==> config.mk <==
export PLATFORM = ihp-sg13g2
export DESIGN_NAME = io_write_capture
export DESIGN_NICKNAME = d
export VERILOG_FILES = /design/src/rtl/io_write_capture.sv
export SDC_FILE = /design/constraint.sdc
export NUM_CORES = 1
export LEC_CHECK = 0
export BUFFER_PORTS_ARGS = -buffer_cell sg13g2_buf_4
export CAP_MARGIN = 20
export CORE_MARGIN = 17
export CORE_UTILIZATION = 25
export CTS_BUF_LIST = sg13g2_buf_2
export DETAILED_ROUTE_END_ITERATION = 6
export PLACE_DENSITY = 0.47
export REMOVE_ABC_BUFFERS = 1
export SETUP_SLACK_MARGIN = 0.3
export SYNTH_ARGS = -nofsm -noshare
export SYNTH_HDL_FRONTEND = slang
export SYNTH_SLANG_ARGS = --single-unit
==> constraint.sdc <==
create_clock -name clk -period 1.5 [get_ports clk]
set_input_delay 0.075 -clock clk [delete_from_list [all_inputs] [get_ports clk]]
set_output_delay 0.075 -clock clk [all_outputs]
set_load 0.01 [all_outputs]
==> src/rtl/io_write_capture.sv <==
// io_write_capture
//   Passive snooper for the CPU I/O bus. Every qualifying port write is logged
//   into a show-ahead FIFO as {seq, ts, addr, data}. Consumers drain it with a
//   valid/ready handshake. Writes that arrive while the FIFO is full are counted
//   and flagged. A watchdog raises a sticky timeout after a run of idle cycles.
//
// Ports
//   clk, reset          rising-edge clock, synchronous active-high reset
//   io_data/addr/we     snooped CPU I/O bus (io_we pulses once per write)
//   enable              gates capture, timestamp counting and the watchdog
//   clear               synchronous clear, same effect as reset
//   port_mask           bit i = 1 captures writes to port i
//   wdog_limit          idle cycles before timeout; 0 disables the watchdog
//   out_valid/out_ready head-of-FIFO handshake
//   out_data/addr/ts/seq head entry fields, forced to 0 while out_valid = 0
//   level               FIFO occupancy
//   overflow            sticky, set when an entry is dropped
//   drop_count          dropped entries, saturating at 255
//   timeout             sticky watchdog expiry
module io_write_capture #(
    parameter int DATA_W = 8,
    parameter int ADDR_W = 4,
    parameter int DEPTH  = 16,
    parameter int TS_W   = 16,
    parameter int SEQ_W  = 8,
    parameter int WDOG_W = 16
) (
    input  logic                     clk,
    input  logic                     reset,
    input  logic [DATA_W-1:0]        io_data,
    input  logic [ADDR_W-1:0]        io_addr,
    input  logic                     io_we,
    input  logic                     enable,
    input  logic                     clear,
    input  logic [(2**ADDR_W)-1:0]   port_mask,
    input  logic [WDOG_W-1:0]        wdog_limit,
    output logic                     out_valid,
    input  logic                     out_ready,
    output logic [DATA_W-1:0]        out_data,
    output logic [ADDR_W-1:0]        out_addr,
    output logic [TS_W-1:0]          out_ts,
    output logic [SEQ_W-1:0]         out_seq,
    output logic [$clog2(DEPTH):0]   level,
    output logic                     overflow,
    output logic [7:0]               drop_count,
    output logic                     timeout
);

    localparam int PTR_W = $clog2(DEPTH);
    localparam int E_W   = SEQ_W + TS_W + ADDR_W + DATA_W;

    // Entry storage; contents need no reset because the pointers qualify them.
    logic [E_W-1:0]    r_mem [DEPTH];

    // Pointers carry one extra wrap bit so full and empty are distinguishable.
    logic [PTR_W:0]    r_wr_ptr;
    logic [PTR_W:0]    r_rd_ptr;

    logic [TS_W-1:0]   r_ts;
    logic [SEQ_W-1:0]  r_seq;
    logic [WDOG_W-1:0] r_idle;
    logic              r_overflow;
    logic [7:0]        r_drop;
    logic              r_timeout;

    logic              w_clr;
    logic              w_empty;
    logic              w_full;
    logic              w_qual;
    logic              w_pop;
    logic              w_push;
    logic              w_drop;
    logic [E_W-1:0]    w_head;

    assign w_clr   = reset | clear;
    assign w_empty = (r_wr_ptr == r_rd_ptr);
    assign w_full  = (r_wr_ptr[PTR_W] != r_rd_ptr[PTR_W]) &&
                     (r_wr_ptr[PTR_W-1:0] == r_rd_ptr[PTR_W-1:0]);

    assign w_qual  = enable & io_we & port_mask[io_addr];
    assign w_pop   = ~w_empty & out_ready;
    // A pop in the same cycle frees the slot, so a full FIFO still accepts.
    assign w_push  = w_qual & (~w_full | w_pop);
    assign w_drop  = w_qual & w_full & ~w_pop;

    assign w_head  = r_mem[r_rd_ptr[PTR_W-1:0]];

    // Head presentation: outputs are zeroed whenever nothing is valid.
    always_comb begin
        out_valid = ~w_empty;
        out_seq   = '0;
        out_ts    = '0;
        out_addr  = '0;
        out_data  = '0;
        if (!w_empty) begin
            {out_seq, out_ts, out_addr, out_data} = w_head;
        end
    end

    assign level      = r_wr_ptr - r_rd_ptr;
    assign overflow   = r_overflow;
    assign drop_count = r_drop;
    assign timeout    = r_timeout;

    // Storage write. Gated by clear/reset so a write coinciding with them is lost.
    always_ff @(posedge clk) begin
        if (w_push && !w_clr) begin
            r_mem[r_wr_ptr[PTR_W-1:0]] <= {r_seq, r_ts, io_addr, io_data};
        end
    end

    // FIFO pointers.
    always_ff @(posedge clk) begin
        if (w_clr) begin
            r_wr_ptr <= '0;
            r_rd_ptr <= '0;
        end else begin
            if (w_push) r_wr_ptr <= r_wr_ptr + (PTR_W+1)'(1);
            if (w_pop)  r_rd_ptr <= r_rd_ptr + (PTR_W+1)'(1);
        end
    end

    // Timestamp and sequence counters. seq advances on dropped writes too,
    // so gaps in out_seq expose losses to the consumer.
    always_ff @(posedge clk) begin
        if (w_clr) begin
            r_ts  <= '0;
            r_seq <= '0;
        end else begin
            if (enable) r_ts  <= r_ts + TS_W'(1);
            if (w_qual) r_seq <= r_seq + SEQ_W'(1);
        end
    end

    // Overflow accounting.
    always_ff @(posedge clk) begin
        if (w_clr) begin
            r_overflow <= 1'b0;
            r_drop     <= '0;
        end else if (w_drop) begin
            r_overflow <= 1'b1;
            if (r_drop != 8'hFF) r_drop <= r_drop + 8'd1;
        end
    end

    // Idle watchdog. The counter saturates at the limit; timeout latches on
    // the edge after the counter has reached it.
    always_ff @(posedge clk) begin
        if (w_clr) begin
            r_idle    <= '0;
            r_timeout <= 1'b0;
        end else begin
            if (w_qual) begin
                r_idle <= '0;
            end else if (enable && (wdog_limit != '0) && (r_idle < wdog_limit)) begin
                r_idle <= r_idle + WDOG_W'(1);
            end
            if ((wdog_limit != '0) && (r_idle >= wdog_limit)) begin
                r_timeout <= 1'b1;
            end
        end
    end

endmodule

Word-level counts from Yosys, hierarchy flattened --
Memories as Yosys holds them, arrays and structs flattened. A register that Yosys moved wholly into a read port is not among the register bits. Cells that the tools add are included.
Word-level totals: bits in registers 60, memory bits (writable) 576, input bits 50, output and inout port bits 52, word-level logic and storage cells 53, memories 1
Memories:
- r_mem | depth 16, bits a word 36, rd ports 1, clocked after Yosys merged registers in 1, wr ports 1, RTL line 53 | logic [E_W-1:0] r_mem [DEPTH];
Cells by class: add/subtract/negate cells 7, $lt $le $gt $ge 3, equal/unequal tests 4, multiplexer cells 10, bitwise gates (word level) 11, reduce and logical (&&, ||, !) cells 9
Operators with widths (count):
- 16-bit by 1-bit adder with 16-bit output, second input constant | 2
- 8-bit by 1-bit adder with 8-bit output, second input constant | 2
- 16-bit greater-or-equal comparator | 1
- 16-bit < comparator | 1
- 16-bit 2-to-1 mux | 1
- 8-bit 2-to-1 mux | 2
- 16-bit nonzero test | 1
- 4-bit 2-to-1 mux | 3
- 5-bit by 1-bit adder with 5-bit output, second input constant | 2
- 8-bit inequality test, second input constant | 1
- 1-bit AND | 6
- 5-bit == test | 1
- 1-bit logical AND | 5
- 4-bit by 5-bit < comparator with 1-bit output, second input constant | 1
- 5-bit subtractor | 1
- 1-bit binary-select mux with 4-bit select | 1
- 4-bit == test | 1
- 1-bit 2-to-1 mux | 3
- 1-bit inverter | 3
- 1-bit OR | 2
- 2-bit AND reduction | 1
- 2-bit OR reduction | 1
- 1-bit logical NOT | 1
- 1-bit inequality test | 1

Longest topological paths before layout --
Gate-level depths: netlist (run 1).
depth in word-level cells 8, gate-level depth with buffers 13, gate-level depth less buffers 7

Worst setup path before layout (run 1) --
OpenSTA, ideal clock, no wires.
kind input to register, start input io_addr[2], end memory r_mem[5][10] (netlist bit), library setup time 0.118 ns, data arrival time 1.447 ns, data required time 1.382 ns, slack -0.064 ns, stages 12, path buffers 6, path through buf_8 -> buf_16 -> mux4_1 -> mux4_1 -> buf_8 -> o21ai_1 -> buf_8 -> or3_2 -> nand2b_2 -> buf_16 -> buf_16 -> mux2_1
Between the ends: cells in the longest elaborated chain, start to end 7
Ends and longest elaborated chain:
- start: declaration | RTL line 31 | input logic [ADDR_W-1:0] io_addr,
- 1-bit binary-select mux with 4-bit select | RTL line 80 | assign w_qual = enable & io_we & port_mask[io_addr];
- 1-bit 2-to-1 mux (implied by the code) | RTL line 80
- 1-bit AND | RTL line 80
- 1-bit AND | RTL line 83 | assign w_push = w_qual & (~w_full | w_pop);
- 1-bit logical AND | RTL line 107 | if (w_push && !w_clr) begin
- 1-bit 2-to-1 mux | RTL line 107
- 1-bit 2-to-1 mux (implied by the code) | RTL line 108 | r_mem[r_wr_ptr[PTR_W-1:0]] <= {r_seq, r_ts, io_addr, io_data};
- end: declaration | RTL line 53
Several ways; a longest one is shown, not always the timed one. The select of a mux whose other input is x is not followed.

Worst setup path in the final report (run 1) --
start register r_rd_ptr[1], end memory r_mem[7][10] (netlist bit)
Between the ends: cells in the longest elaborated chain, start to end 8, elaborated cells between the ends (all ways) 11, those cells by class 2 x eq/ne; 2 x mux; 5 x bitwise; 2 x reduce/logical
Ends and longest elaborated chain:
- start: declaration | RTL line 57 | logic [PTR_W:0] r_rd_ptr;
- start signal: assignment | RTL line 119 | if (w_pop) r_rd_ptr <= r_rd_ptr + (PTR_W+1)'(1);
- 5-bit == test / 4-bit == test (equally long branches) | RTL line 76, 78
- 1-bit inverter / 1-bit logical AND (equally long branches) | RTL line 81, 77
- 1-bit AND / 1-bit inverter (equally long branches) | RTL line 81, 83
- 1-bit OR * | RTL line 83
- 1-bit AND * | RTL line 83
- 1-bit logical AND * | RTL line 107
- 1-bit 2-to-1 mux * | RTL line 107
- 1-bit 2-to-1 mux (implied by the code) * | RTL line 108
Every way passes the cells marked *; elsewhere a longest branch is shown, timed or not.

==> out/metrics.csv, run 1 <==
stage,metric,value,unit
min_path,cell count of the worst hold path,4,
synth,Mean Syn Cell Area,27.3,sq um
worst_setup_path,r2r worst-path depth,22,
pwr,Final Power,31900,uW
synth,Post-Syn Instances,2027,
drt,final WL,114000,um
place,routability congestion estimate,0.500,
drt,drt wl/cell,34.2,um
pwr,VDD IR max,5870,uV
worst_setup_path,R2R setup slack,-690,ps
worst_setup_path,WP data required,2110,ps
global_routing,pin count of the biggest net entering global routing,17,
drt,Remaining DRCs,0,
global_routing,initial antenna violation count,3,
pwr,Leak,9.80,uW
min_path,HP Class,in2reg,
clock_network,TritonCTS Buffers,213,
worst_setup_path,endpoint class of the critical path,flip-flop,
floorplan,Well Taps,0,
drt,post-route ant nets,0,
floorplan,Cell Rows,124,
finish,Fillers,13900,
sta,worst slew pin tran,369,ps
clock_network,"Reg clk slew, reported paths",60,ps
sta,final hold vios,0,
worst_setup_path,critical setup path kind,reg2reg,
worst_setup_path,critical path arrival,2790,ps
synth,number of synthesized register bits,640,
outcome,failing checks,"fanout limit, setup timing",
synth,"Cell Area, Synth",0.0554,sq mm
floorplan,DIE WIDTH,505,um
finish,share of cells above drive strength 1,0.199,
min_path,HP Start,io_data[1],
drt,WL Metal4,458,um
finish,"Cell Count, Final, Fillers Out",3335,
global_routing,vias in the first global route,20700,
finish,Diodes inserted,0,
sta,RSZ-0062 raised after global routing,true,
finish,Synth-to-Final Area Change,29.4,%
sta,final slew viol count,0,
floorplan,I/O pin cnt,102,
drt,highest routing layer actually used,Metal5,
sta,Rel. slew slack,0.853,
global_routing,first-pass GRT wire length,165000,um
sta,Final period util,1.46,
worst_setup_path,RR Startpoint,r_rd_ptr[1],
place,I/O Buffers,101,
worst_setup_path,Critical Path Start Type,flip-flop,
clock_network,worst-skew pair later-pin latency,750,ps
sta,fmax,458,MHz
drt,Metal2 Wirelength,56800,um
worst_setup_path,crit-path max FO,7,
sta,crit path time final,2190,ps
drt,via count,18200,
place,Placed Instances,2899,
worst_setup_path,R2R Path End,r_mem[7][10],
min_path,Hold Path End,r_mem[3][1],
drt,DR WL Metal3,56700,um
clock_network,clk buf depth,4,
place,post-DP HPWL,81000,um
sta,max-fanout violation count,1,
floorplan,core footprint,0.220,sq mm
finish,final net count,3318,
place,"worst slack, placed",-315,ps
sta,hold slack,102,ps
clock_network,Clock Root Buffer,buf_2,
finish,"Design Area, Final",0.0717,sq mm
drt,via/cell ratio,5.47,
outcome,status,"finished, violations left",
global_routing,GRT Total Usage,0.0571,
sta,# setup viols final,613,
clock_network,Max H-tree Level,5,
floorplan,Starting Density,0.251,
drt,Detailed Route Iter0 Violations,551,
synth,YS warnings,1,
synth,Cell variety after synth,37,
global_routing,grt total ovfl,0,
clock_network,CTS tree,done,
synth,sequential cell area fraction in the yosys report,0.566,
drt,Initial DRT Pass Iterations,4,
floorplan,Die ar.,0.255,sq mm
floorplan,Die Ht,505,um
clock_network,clock sinks,640,
pwr,Pwr Density,444,mW/mm^2
sta,clock skew,50.5,ps
job,max cap viols,0,
sta,Final WS setup,-685,ps
place,Area after DPL,0.0642,sq mm
==> repair_timing <==
action / in CTS / in global routing
hold endpoints to repair: 311 / 28
endpoints found under the setup margin: 677 / 679
hold buffers: 58 / 9
setup buffers: 46 / 41
cloned: 0 / 0
pin swaps: 31 / 45
resized for setup: 196 / 125
==> synthesized netlist by cell type <==
master	count	area [sq um]
nor2_2	5	54.4
a22oi_1	1	10.8
xor2_1	23	334
and3_1	5	63.5
nor2_1	61	443
nor2b_2	1	12.7
nand2b_2	1	14.5
nand3_1	20	181
and4_1	6	87.1
mux2_1	574	10400
dfrbpq_1	640	31400
or3_2	1	14.5
mux4_1	184	7010
or4_1	1	14.5
a21oi_1	23	209
nor3_1	10	90.7
nand2_1	43	312
nor2b_1	15	136
o21ai_1	27	245
xnor2_1	28	406
tiehi	1	7.26
nand2_2	1	10.9
a21o_1	3	38.1
nand4_1	11	120
buf_8	40	943
a221oi_1	6	87.1
buf_4	29	421
buf_16	5	227
and2_1	47	426
or3_1	13	165
or2_1	6	54.4
buf_1	134	973
nand2b_1	14	127
nor4_1	4	43.5
buf_2	28	254
nor3_2	3	49.0
inv_1	13	70.8
==> final cells by class <==
| class | count | area [sq um] | share of cell area |
|---|---|---|---|
| clock buffers | 217 | 1970 | 0.0274 |
| flip-flops and latches | 640 | 31400 | 0.438 |
| clock inverters | 65 | 370 | 0.00516 |
| repair buffers | 623 | 11900 | 0.166 |
| tie cells | 640 | 4640 | 0.0648 |
| inverters | 13 | 74.4 | 0.00104 |
| multi-input cells | 1137 | 21300 | 0.298 |
==> per-stage QoR <==
stage,util,TNS (ps)
floorplan,-,-511280
global placement,0.291,-90090
detailed placement,0.291,-92200
CTS,0.318,-243770
global route,0.325,-396000
finish,0.325,-300060
==> registers in the layout (all words and copies together), names as in the netlist, named ones only <==
name	count
drop_count	8
r_seq	8
timeout	1
r_ts	16
r_rd_ptr	5
r_wr_ptr	5
r_idle	16
r_mem	576
overflow	1
==> worst max path at each step <==
stage,start,endpoint,slack [ps],cells past startpoint
after floorplan,flip-flop,out_data[6],-3090,4
after global placement,io_addr[2],r_mem[15][21],-300,9
after detailed placement,io_addr[2],r_mem[14][21],-310,9
after CTS,flip-flop,out_ts[12],-610,7
after global routing,r_rd_ptr[1],r_mem[3][20],-850,20
final,r_rd_ptr[1],r_mem[7][10],-690,22
==> layer usage <==
metal / vias to the layer above / global-route usage
Metal1: 9931 / -
Metal2: 8216 / 0.124
Metal5: - / 0
Metal4: 2 / 0
Metal3: 79 / 0.105
==> cell families (layout without fill, tap and decap cells) <==
| kind of cell | count (synthesis) | count (layout) | synth area share |
|---|---|---|---|
| buffers and inverters | 249 | 918 | 0.0521 |
| other | 1 | 640 | 0.000131 |
| and+or+nand+nor | 268 | 268 | 0.0437 |
| AOI/OAI and AO/OA | 60 | 60 | 0.0106 |
| xor gates and xnor gates | 51 | 51 | 0.0134 |
| muxes | 758 | 758 | 0.314 |
| DFF | 640 | 640 | 0.566 |
==> worst max-delay path: stages, from the launching register on <==
cell	delay, ps
dfrbpq_1	200
xnor2_1	100
buf_1	90
buf_1	70
buf_1	70
buf_2	70
buf_2	70
buf_2	70
buf_2	60
buf_1	60
buf_1	60
buf_1	60
buf_1	60
nand4_1	130
o21ai_1	130
buf_4	130
buf_1	80
nor2_2	40
nand2_2	70
buf_16	110
buf_8	80
buf_16	70
mux2_1	150
==> power by group <==
| group | internal [uW] | total [uW] | switching (uW) |
|---|---|---|---|
| clock network | 2990 | 7620 | 4620 |
| registers | 23100 | 23200 | 43.9 |
| logic | 582 | 1090 | 511 |
| total | 26700 | 31900 | 5180 |
==> layout by cell type (no fill, tap or decap), drive strengths merged <==
cell type,count
tiehi,640
inv,78
buf,773
and4,6
nor2,66
or3,14
a21o,3
o21ai,27
nor4,4
a22oi,1
or2,6
a221oi,6
or4,1
xnor2,28
nand3,20
nand4,11
nand2b,15
nor2b,16
mux4,184
dfrbpq,640
dlygate4sd3,67
nor3,13
xor2,23
nand2,44
and3,5
mux2,574
and2,47
a21oi,23
Power figures use the tool's default switching activity.
==> inputs of run 2 (changes only) <==
--- a/config.mk
+++ b/config.mk
@@ -8,10 +8,10 @@
 export BUFFER_PORTS_ARGS = -buffer_cell sg13g2_buf_4
 export CAP_MARGIN = 20
 export CORE_MARGIN = 17
-export CORE_UTILIZATION = 25
+export CORE_UTILIZATION = 30
 export CTS_BUF_LIST = sg13g2_buf_2
 export DETAILED_ROUTE_END_ITERATION = 6
-export PLACE_DENSITY = 0.47
+export PLACE_DENSITY = 0.53
 export REMOVE_ABC_BUFFERS = 1
 export SETUP_SLACK_MARGIN = 0.3
 export SYNTH_ARGS = -nofsm -noshare
==> run 2 against run 1 <==
  * The flow still finishes with violations (fanout limit, setup timing)
  * Final cell count grew 1.4%
  * Die area decreased by 16%
  * Via count increased by 3.7%
  * Sequential power about the same
  * Design area is 0.90% higher
  * Fmax decreased by 3.4%
  * Worst setup slack lost 77 ps
  * Flip-flop and latch count stayed put
  * Register-to-register slack worse by 80 ps
  * Non-clock buffer count up 49
  * Global-route usage grew 1.1 points
  * Critical path type unchanged
==> out/metrics.csv, run 2 (same netlist as run 1, synthesis figures left out) <==
stage,metric,value,unit,change
place,post-DP HPWL,81500,um,was 81000 um
drt,final WL,116000,um,was 114000 um
sta,worst slew pin tran,362,ps,was 369 ps
sta,clock skew,51.2,ps,was 50.5 ps
sta,final hold vios,0,,unchanged
worst_setup_path,critical path arrival,2850,ps,was 2790 ps
pwr,Leak,7.48,uW,was 9.80 uW
finish,Fillers,10800,,was 13.9k
global_routing,initial antenna violation count,3,,unchanged
global_routing,first-pass GRT wire length,169000,um,was 165000 um
worst_setup_path,Crit. Startpoint,r_rd_ptr[0],,was r_rd_ptr[1]
drt,Initial DRT Pass Iterations,5,,was 4
sta,max-fanout violation count,1,,unchanged
pwr,Pwr Density,438,mW/mm^2,was 444 mW/mm^2
finish,share of cells above drive strength 1,0.210,,was 0.199
global_routing,pin count of the biggest net entering global routing,17,,unchanged
worst_setup_path,R2R Path End,r_mem[10][7],,was r_mem[7][10]
floorplan,Die Ht,464,um,was 505 um
global_routing,vias in the first global route,21000,,was 20.7k
global_routing,GRT Total Usage,0.0684,,was 0.0571
sta,crit path time final,2260,ps,was 2190 ps
sta,Final WS setup,-762,ps,was -685 ps
drt,via/cell ratio,5.59,,was 5.47
global_routing,grt total ovfl,0,,unchanged
worst_setup_path,R2R setup slack,-760,ps,was -690 ps
job,max cap viols,0,,unchanged
finish,"most common cell after layout, fill and taps aside",tiehi,,unchanged
finish,final net count,3361,,was 3318
finish,Synth-to-Final Area Change,30.6,%,was 29.4%
finish,max FFs per register,576,,unchanged
clock_network,TritonCTS Buffers,207,,was 213
sta,fmax,442,MHz,was 458 MHz
sta,Rel. slew slack,0.856,,was 0.853
sta,RSZ-0062 raised after global routing,true,,unchanged
floorplan,Well Taps,0,,unchanged
worst_setup_path,RR Startpoint,r_rd_ptr[0],,was r_rd_ptr[1]
clock_network,clock sinks,640,,unchanged
place,routability congestion estimate,0.502,,was 0.500
worst_setup_path,crit-path max FO,8,,was 7
floorplan,I/O pin cnt,102,,unchanged
clock_network,clk buf depth,4,,unchanged
sta,# setup viols final,628,,was 613
finish,utilization after layout,0.395,,was 0.325
floorplan,Cell Rows,113,,was 124
outcome,status,"finished, violations left",,unchanged
min_path,HP Class,in2reg,,unchanged
floorplan,DIE WIDTH,464,um,was 505 um
clock_network,worst-skew pair later-pin latency,740,ps,was 750 ps
drt,drt wl/cell,34.1,um,was 34.2 um
worst_setup_path,Worst Setup EP,r_mem[10][7],,was r_mem[7][10]
pwr,VDD IR max,6410,uV,was 5870 uV
drt,via count,18900,,was 18.2k
worst_setup_path,critical path's largest stage delay,200,ps,about the same
floorplan,core footprint,0.183,sq mm,was 0.220 sq mm
worst_setup_path,critical setup path kind,reg2reg,,unchanged
worst_setup_path,CP max-delay cell,dfrbpq_2,,was dfrbpq_1
clock_network,CTS tree,done,,unchanged
pwr,Final Power,31700,uW,was 31900 uW
worst_setup_path,r2r worst-path depth,21,,was 22
worst_setup_path,critical-path cell list,xnor2_1 > buf_1 > buf_2 > buf_2 > buf_2 > buf_2 > buf_1 > buf_1 > buf_2 > buf_2 > buf_1 > buf_1 > nand4_1 > o21ai_1 > buf_4 > or2_1 > nor2_2 > buf_8 > buf_8 > buf_16 > mux2_1,,was xnor2_1 > buf_1 > buf_1 > buf_1 > buf_2 > buf_2 > buf_2 > buf_2 > buf_1 > buf_1 > buf_1 > buf_1 > nand4_1 > o21ai_1 > buf_4 > buf_1 > nor2_2 > nand2_2 > buf_16 > buf_8 > buf_16 > mux2_1
clock_network,"Reg clk slew, reported paths",60,ps,about the same
sta,final setup TNS,-333860,ps,was -300060 ps
worst_setup_path,most used cell along the critical path,buf_2,,was buf_1
sta,hold slack,142,ps,was 102 ps
place,I/O Buffers,101,,unchanged
floorplan,Starting Density,0.302,,was 0.251
clock_network,Max H-tree Level,5,,unchanged
drt,Remaining DRCs,0,,unchanged
finish,most frequent cells in the layout,"tiehi (640), dfrbpq_1 (612), mux2_1 (574)",,"was tiehi (640), dfrbpq_1 (626), mux2_1 (574)"
clock_network,Clock Root Buffer,buf_2,,unchanged
floorplan,Die ar.,0.215,sq mm,was 0.255 sq mm
outcome,failing checks,"fanout limit, setup timing",,unchanged
finish,Diodes inserted,0,,unchanged
worst_setup_path,endpoint class of the critical path,flip-flop,,unchanged
sta,Final period util,1.51,,was 1.46
drt,Detailed Route Iter0 Violations,723,,was 551
worst_setup_path,Critical Path Start Type,flip-flop,,unchanged
sta,final slew viol count,0,,unchanged
worst_setup_path,WP data required,2090,ps,was 2110 ps
drt,post-route ant nets,0,,unchanged
==> run 2: changes by cell type in the layout (fill, tap and decap cells not counted), sizes merged <==
cell,before,now
inv,78,85
dlygate4sd3,67,70
buf,773,811
==> run 2: final cells by class <==
| type | instances | area (sq um) | area share |
|---|---|---|---|
| Clock buffer | 209 | 1900 | 0.0262 |
| Clock inverter | 72 | 417 | 0.00577 |
| Inverter | 13 | 72.6 | 0.00100 |
| Multi-Input combinational cell | 1137 | 21400 | 0.296 |
| Sequential cell | 640 | 31400 | 0.434 |
| Tie cell | 640 | 4640 | 0.0642 |
| Timing Repair Buffer | 672 | 12500 | 0.173 |
==> run 2: what timing repair did <==
action,CTS,global route
setup buffers,84,60
endpoints found under the hold margin,344,66
pin swaps,44,55
setup endpoints to repair,675,679
hold buffers,58,12
gates resized for setup,208,161
==> run 2: worst max-delay path: cells and delay by family, from the launching register on <==
kind                   cells  cell delay, ps
buffers and inverters     15            1200
AND/OR/NAND/NOR            3             300
flip-flops                 1             200
AO/OA/AOI/OAI              1             140
XOR/XNOR                   1             130
multiplexers               1             120
==> run 2: metal layers <==
| metal | vias up | global-route usage | part of all wire | routed length [um] |
|---|---|---|---|---|
| Metal2 | 8689 | 0.157 | 0.52 | 60100 |
| Metal5 | - | 0 | 0.00018 | 21 |
| Metal1 | 10000 | - | - | - |
| Metal4 | 4 | 0 | 0.0089 | 1030 |
| Metal3 | 187 | 0.119 | 0.47 | 54400 |
==> run 2: report_power, final <==
part	total, uW	internal, uW	switching, uW
sequential	23200	23100	46.9
clock	7460	2910	4540
combinational	1100	589	515
==> run 2: how the worst min path moves through the flow <==
| stage | from | to | slack (ps) | cells after the start |
|---|---|---|---|---|
| final | io_data[2] | r_mem[8][2] | 140 | 4 |
| after floorplan | enable | r_ts[0] | 200 | 2 |
| after detailed placement | io_data[5] | r_mem[15][5] | 280 | 2 |
| after global placement | io_data[5] | r_mem[15][5] | 280 | 2 |
| after CTS | io_data[0] | r_mem[14][0] | 2 | 4 |
| after global routing | io_data[2] | r_mem[8][2] | 9 | 4 |
==> run 2: per-stage QoR <==
stage               instances  instance area (sq um)  setup WS, ps
finish                   3383                  72400          -762
global route             3383                  72400          -873
CTS                      3311                  70400          -633
detailed placement       2888                  64100          -316
global placement         2887                  64100          -312
floorplan                2430                  57200         -3090
==> inputs of run 3 (changes only) <==
--- a/config.mk
+++ b/config.mk
@@ -8,10 +8,10 @@
 export BUFFER_PORTS_ARGS = -buffer_cell sg13g2_buf_4
 export CAP_MARGIN = 20
 export CORE_MARGIN = 17
-export CORE_UTILIZATION = 30
+export CORE_UTILIZATION = 47
 export CTS_BUF_LIST = sg13g2_buf_2
 export DETAILED_ROUTE_END_ITERATION = 6
-export PLACE_DENSITY = 0.53
+export PLACE_DENSITY = 0.74
 export REMOVE_ABC_BUFFERS = 1
 export SETUP_SLACK_MARGIN = 0.3
 export SYNTH_ARGS = -nofsm -noshare
==> run 3 against run 2 <==
  * The run still ends with fanout limit, setup timing unresolved
  * Die area decreased by 34%
  * Critical path depth decreased by 2
  * Flip-flop and latch count unchanged
  * Clock power decreased by 1%
  * Fmax increased by 4.9%
  * Worst hold slack got worse by 29 ps
  * Worst setup slack improved by 100 ps
  * Register-to-register slack improved by 100 ps
  * Via count increased by 2.5%
  * Routed wire length decreased by 5.8%
  * Largest cell class unchanged
  * Highest routed layer unchanged
==> out/metrics.csv, run 3 (same netlist as run 1, synthesis figures left out) <==
stage,metric,value,unit,change
worst_setup_path,crit-path max FO,8,,unchanged
sta,Rel. slew slack,0.856,,about the same
drt,final WL,109000,um,was 116000 um
pwr,VDD IR max,5620,uV,was 6410 uV
drt,Remaining DRCs,0,,unchanged
drt,drt wl/cell,32.8,um,was 34.1 um
worst_setup_path,critical path's largest stage delay,220,ps,was 200 ps
drt,post-route ant nets,0,,unchanged
global_routing,grt total ovfl,0,,unchanged
sta,Final period util,1.44,,was 1.51
finish,most frequent cells in the layout,"tiehi (640), dfrbpq_1 (622), mux2_1 (574)",,"was tiehi (640), dfrbpq_1 (612), mux2_1 (574)"
worst_setup_path,critical setup path kind,reg2reg,,unchanged
drt,via count,19400,,was 18.9k
sta,RSZ-0062 raised after global routing,true,,unchanged
clock_network,TritonCTS Buffers,202,,was 207
sta,final setup TNS,-281920,ps,was -333860 ps
finish,"most common cell after layout, fill and taps aside",tiehi,,unchanged
clock_network,Max H-tree Level,5,,unchanged
sta,final slew viol count,0,,unchanged
clock_network,Clock Root Buffer,buf_2,,unchanged
worst_setup_path,worst path buffer plus inverter count,14,,was 15
place,I/O Buffers,101,,unchanged
worst_setup_path,R2R setup slack,-660,ps,was -760 ps
finish,share of cells above drive strength 1,0.195,,was 0.210
finish,max FFs per register,576,,unchanged
sta,# setup viols final,601,,was 628
global_routing,vias in the first global route,21300,,was 21.0k
finish,Fillers,5346,,was 10.8k
sta,fmax,463,MHz,was 442 MHz
floorplan,Well Taps,0,,unchanged
drt,Initial DRT Pass Iterations,5,,unchanged
worst_setup_path,critical path arrival,2760,ps,was 2850 ps
global_routing,first-pass GRT wire length,162000,um,was 169000 um
global_routing,pin count of the biggest net entering global routing,17,,unchanged
min_path,HP Class,in2reg,,unchanged
worst_setup_path,Crit path max-delay family,buffers and inverters,,unchanged
place,post-DP HPWL,75800,um,was 81500 um
global_routing,GRT Total Usage,0.0970,,was 0.0684
floorplan,DIE WIDTH,377,um,was 464 um
sta,worst slew pin tran,361,ps,was 362 ps
sta,Final WS setup,-658,ps,was -762 ps
floorplan,Starting Density,0.475,,was 0.302
pwr,Pwr Density,446,mW/mm^2,was 438 mW/mm^2
clock_network,"Reg clk slew, reported paths",70,ps,was 60 ps
worst_setup_path,CP max-delay cell,dfrbpq_2,,unchanged
finish,"Design Area, Final",0.0708,sq mm,was 0.0724 sq mm
floorplan,Die ar.,0.142,sq mm,was 0.215 sq mm
sta,max-fanout violation count,1,,unchanged
drt,Detailed Route Iter0 Violations,1018,,was 723
clock_network,CTS tree,done,,unchanged
sta,crit path time final,2160,ps,was 2260 ps
drt,via/cell ratio,5.83,,was 5.59
place,Area after DPL,0.0638,sq mm,was 0.0641 sq mm
finish,final net count,3296,,was 3361
sta,clock skew,43.6,ps,was 51.2 ps
finish,Synth-to-Final Area Change,27.7,%,was 30.6%
worst_setup_path,endpoint class of the critical path,flip-flop,,unchanged
clock_network,worst-skew pair later-pin latency,740,ps,about the same
floorplan,Cell Rows,90,,was 113
floorplan,Die Ht,377,um,was 464 um
clock_network,clock sinks,640,,unchanged
floorplan,I/O pin cnt,102,,unchanged
worst_setup_path,critical-path cell list,xnor2_1 > buf_1 > buf_1 > buf_1 > buf_2 > buf_1 > buf_2 > buf_2 > buf_2 > buf_1 > nand4_1 > o21ai_1 > buf_2 > buf_8 > or3_1 > buf_8 > buf_16 > buf_16 > mux2_1,,was xnor2_1 > buf_1 > buf_2 > buf_2 > buf_2 > buf_2 > buf_1 > buf_1 > buf_2 > buf_2 > buf_1 > buf_1 > nand4_1 > o21ai_1 > buf_4 > or2_1 > nor2_2 > buf_8 > buf_8 > buf_16 > mux2_1
worst_setup_path,WP data required,2100,ps,was 2090 ps
finish,Diodes inserted,0,,unchanged
pwr,Leak,3.43,uW,was 7.48 uW
sta,hold slack,113,ps,was 142 ps
clock_network,clk buf depth,4,,unchanged
place,"worst slack, placed",-214,ps,was -316 ps
sta,final hold vios,0,,unchanged
global_routing,initial antenna violation count,2,,was 3
worst_setup_path,Critical Path Start Type,flip-flop,,unchanged
place,routability congestion estimate,0.521,,was 0.502
floorplan,core footprint,0.117,sq mm,was 0.183 sq mm
outcome,failing checks,"fanout limit, setup timing",,unchanged
outcome,status,"finished, violations left",,unchanged
job,max cap viols,0,,unchanged
-- run 3: cell count changes in the layout (fill, tap and decap cells not counted), sizes merged --
cell and change:
buf -50, dlygate4sd3 -10, inv -2
-- run 3: power by group --
part | internal [uW] | total, uW | switching [uW]
clock | 2900 | 7350 | 4440
combinational | 549 | 1070 | 521
sequential | 23100 | 23100 | 46.6
total | 26600 | 31600 | 5010
-- run 3: cell type report --
type                       count  area (sq um)  area share
sequential                   640         31400       0.443
multi-input combinational   1137         21400       0.302
timing repair buffer         612         11000       0.156
tie                          640          4640      0.0656
clock buffer                 209          1900      0.0268
clock inverter                70           403     0.00569
inverter                      13          72.6     0.00103
-- run 3: worst reg2reg max path, stage delays in order, from the launching register on --
cell	delay, ps
dfrbpq_2	220
xnor2_1	120
buf_1	110
buf_1	80
buf_1	70
buf_2	70
buf_1	60
buf_2	70
buf_2	70
buf_2	70
buf_1	60
nand4_1	120
o21ai_1	120
buf_2	120
buf_8	90
or3_1	120
buf_8	140
buf_16	90
buf_16	60
mux2_1	140
-- run 3: per-stage QoR --
| stage | util | std cells | power [uW] |
|---|---|---|---|
| after floorplan | - | 2430 | 24100 |
| after global placement | 0.547 | 2871 | 24400 |
| after detailed placement | 0.547 | 2871 | 24400 |
| after CTS | 0.596 | 3277 | 31400 |
| after global routing | 0.607 | 3321 | 32400 |
| final | 0.607 | 3321 | 31600 |
-- run 3: path summary, 6_finish.rpt --
path	from	endpoint	cells after the start
min	io_addr[2]	r_mem[6][10]	4
max	r_wr_ptr[0]	r_mem[3][12]	19
max reg2reg	r_wr_ptr[0]	r_mem[3][12]	19
min reg2reg	r_mem[11][28]	r_mem[11][28]	2
-- run 3: routing by layer --
layer | up-vias | wire length [um] | global-route usage
Metal4 | 8 | 2820 | 0.00259
Metal2 | 9081 | 58200 | 0.235
Metal3 | 388 | 47800 | 0.158
Metal1 | 9897 | - | -
Metal5 | - | 91 | 0
-- run 3: repair_timing --
item                                    CTS  global route
setup buffers                            79            32
hold buffers                             48            12
endpoints found under the hold margin   342            32
resized for setup                       223            83
gates cloned                              0             0
endpoints found under the setup margin  665           678
pin swaps                                39            22
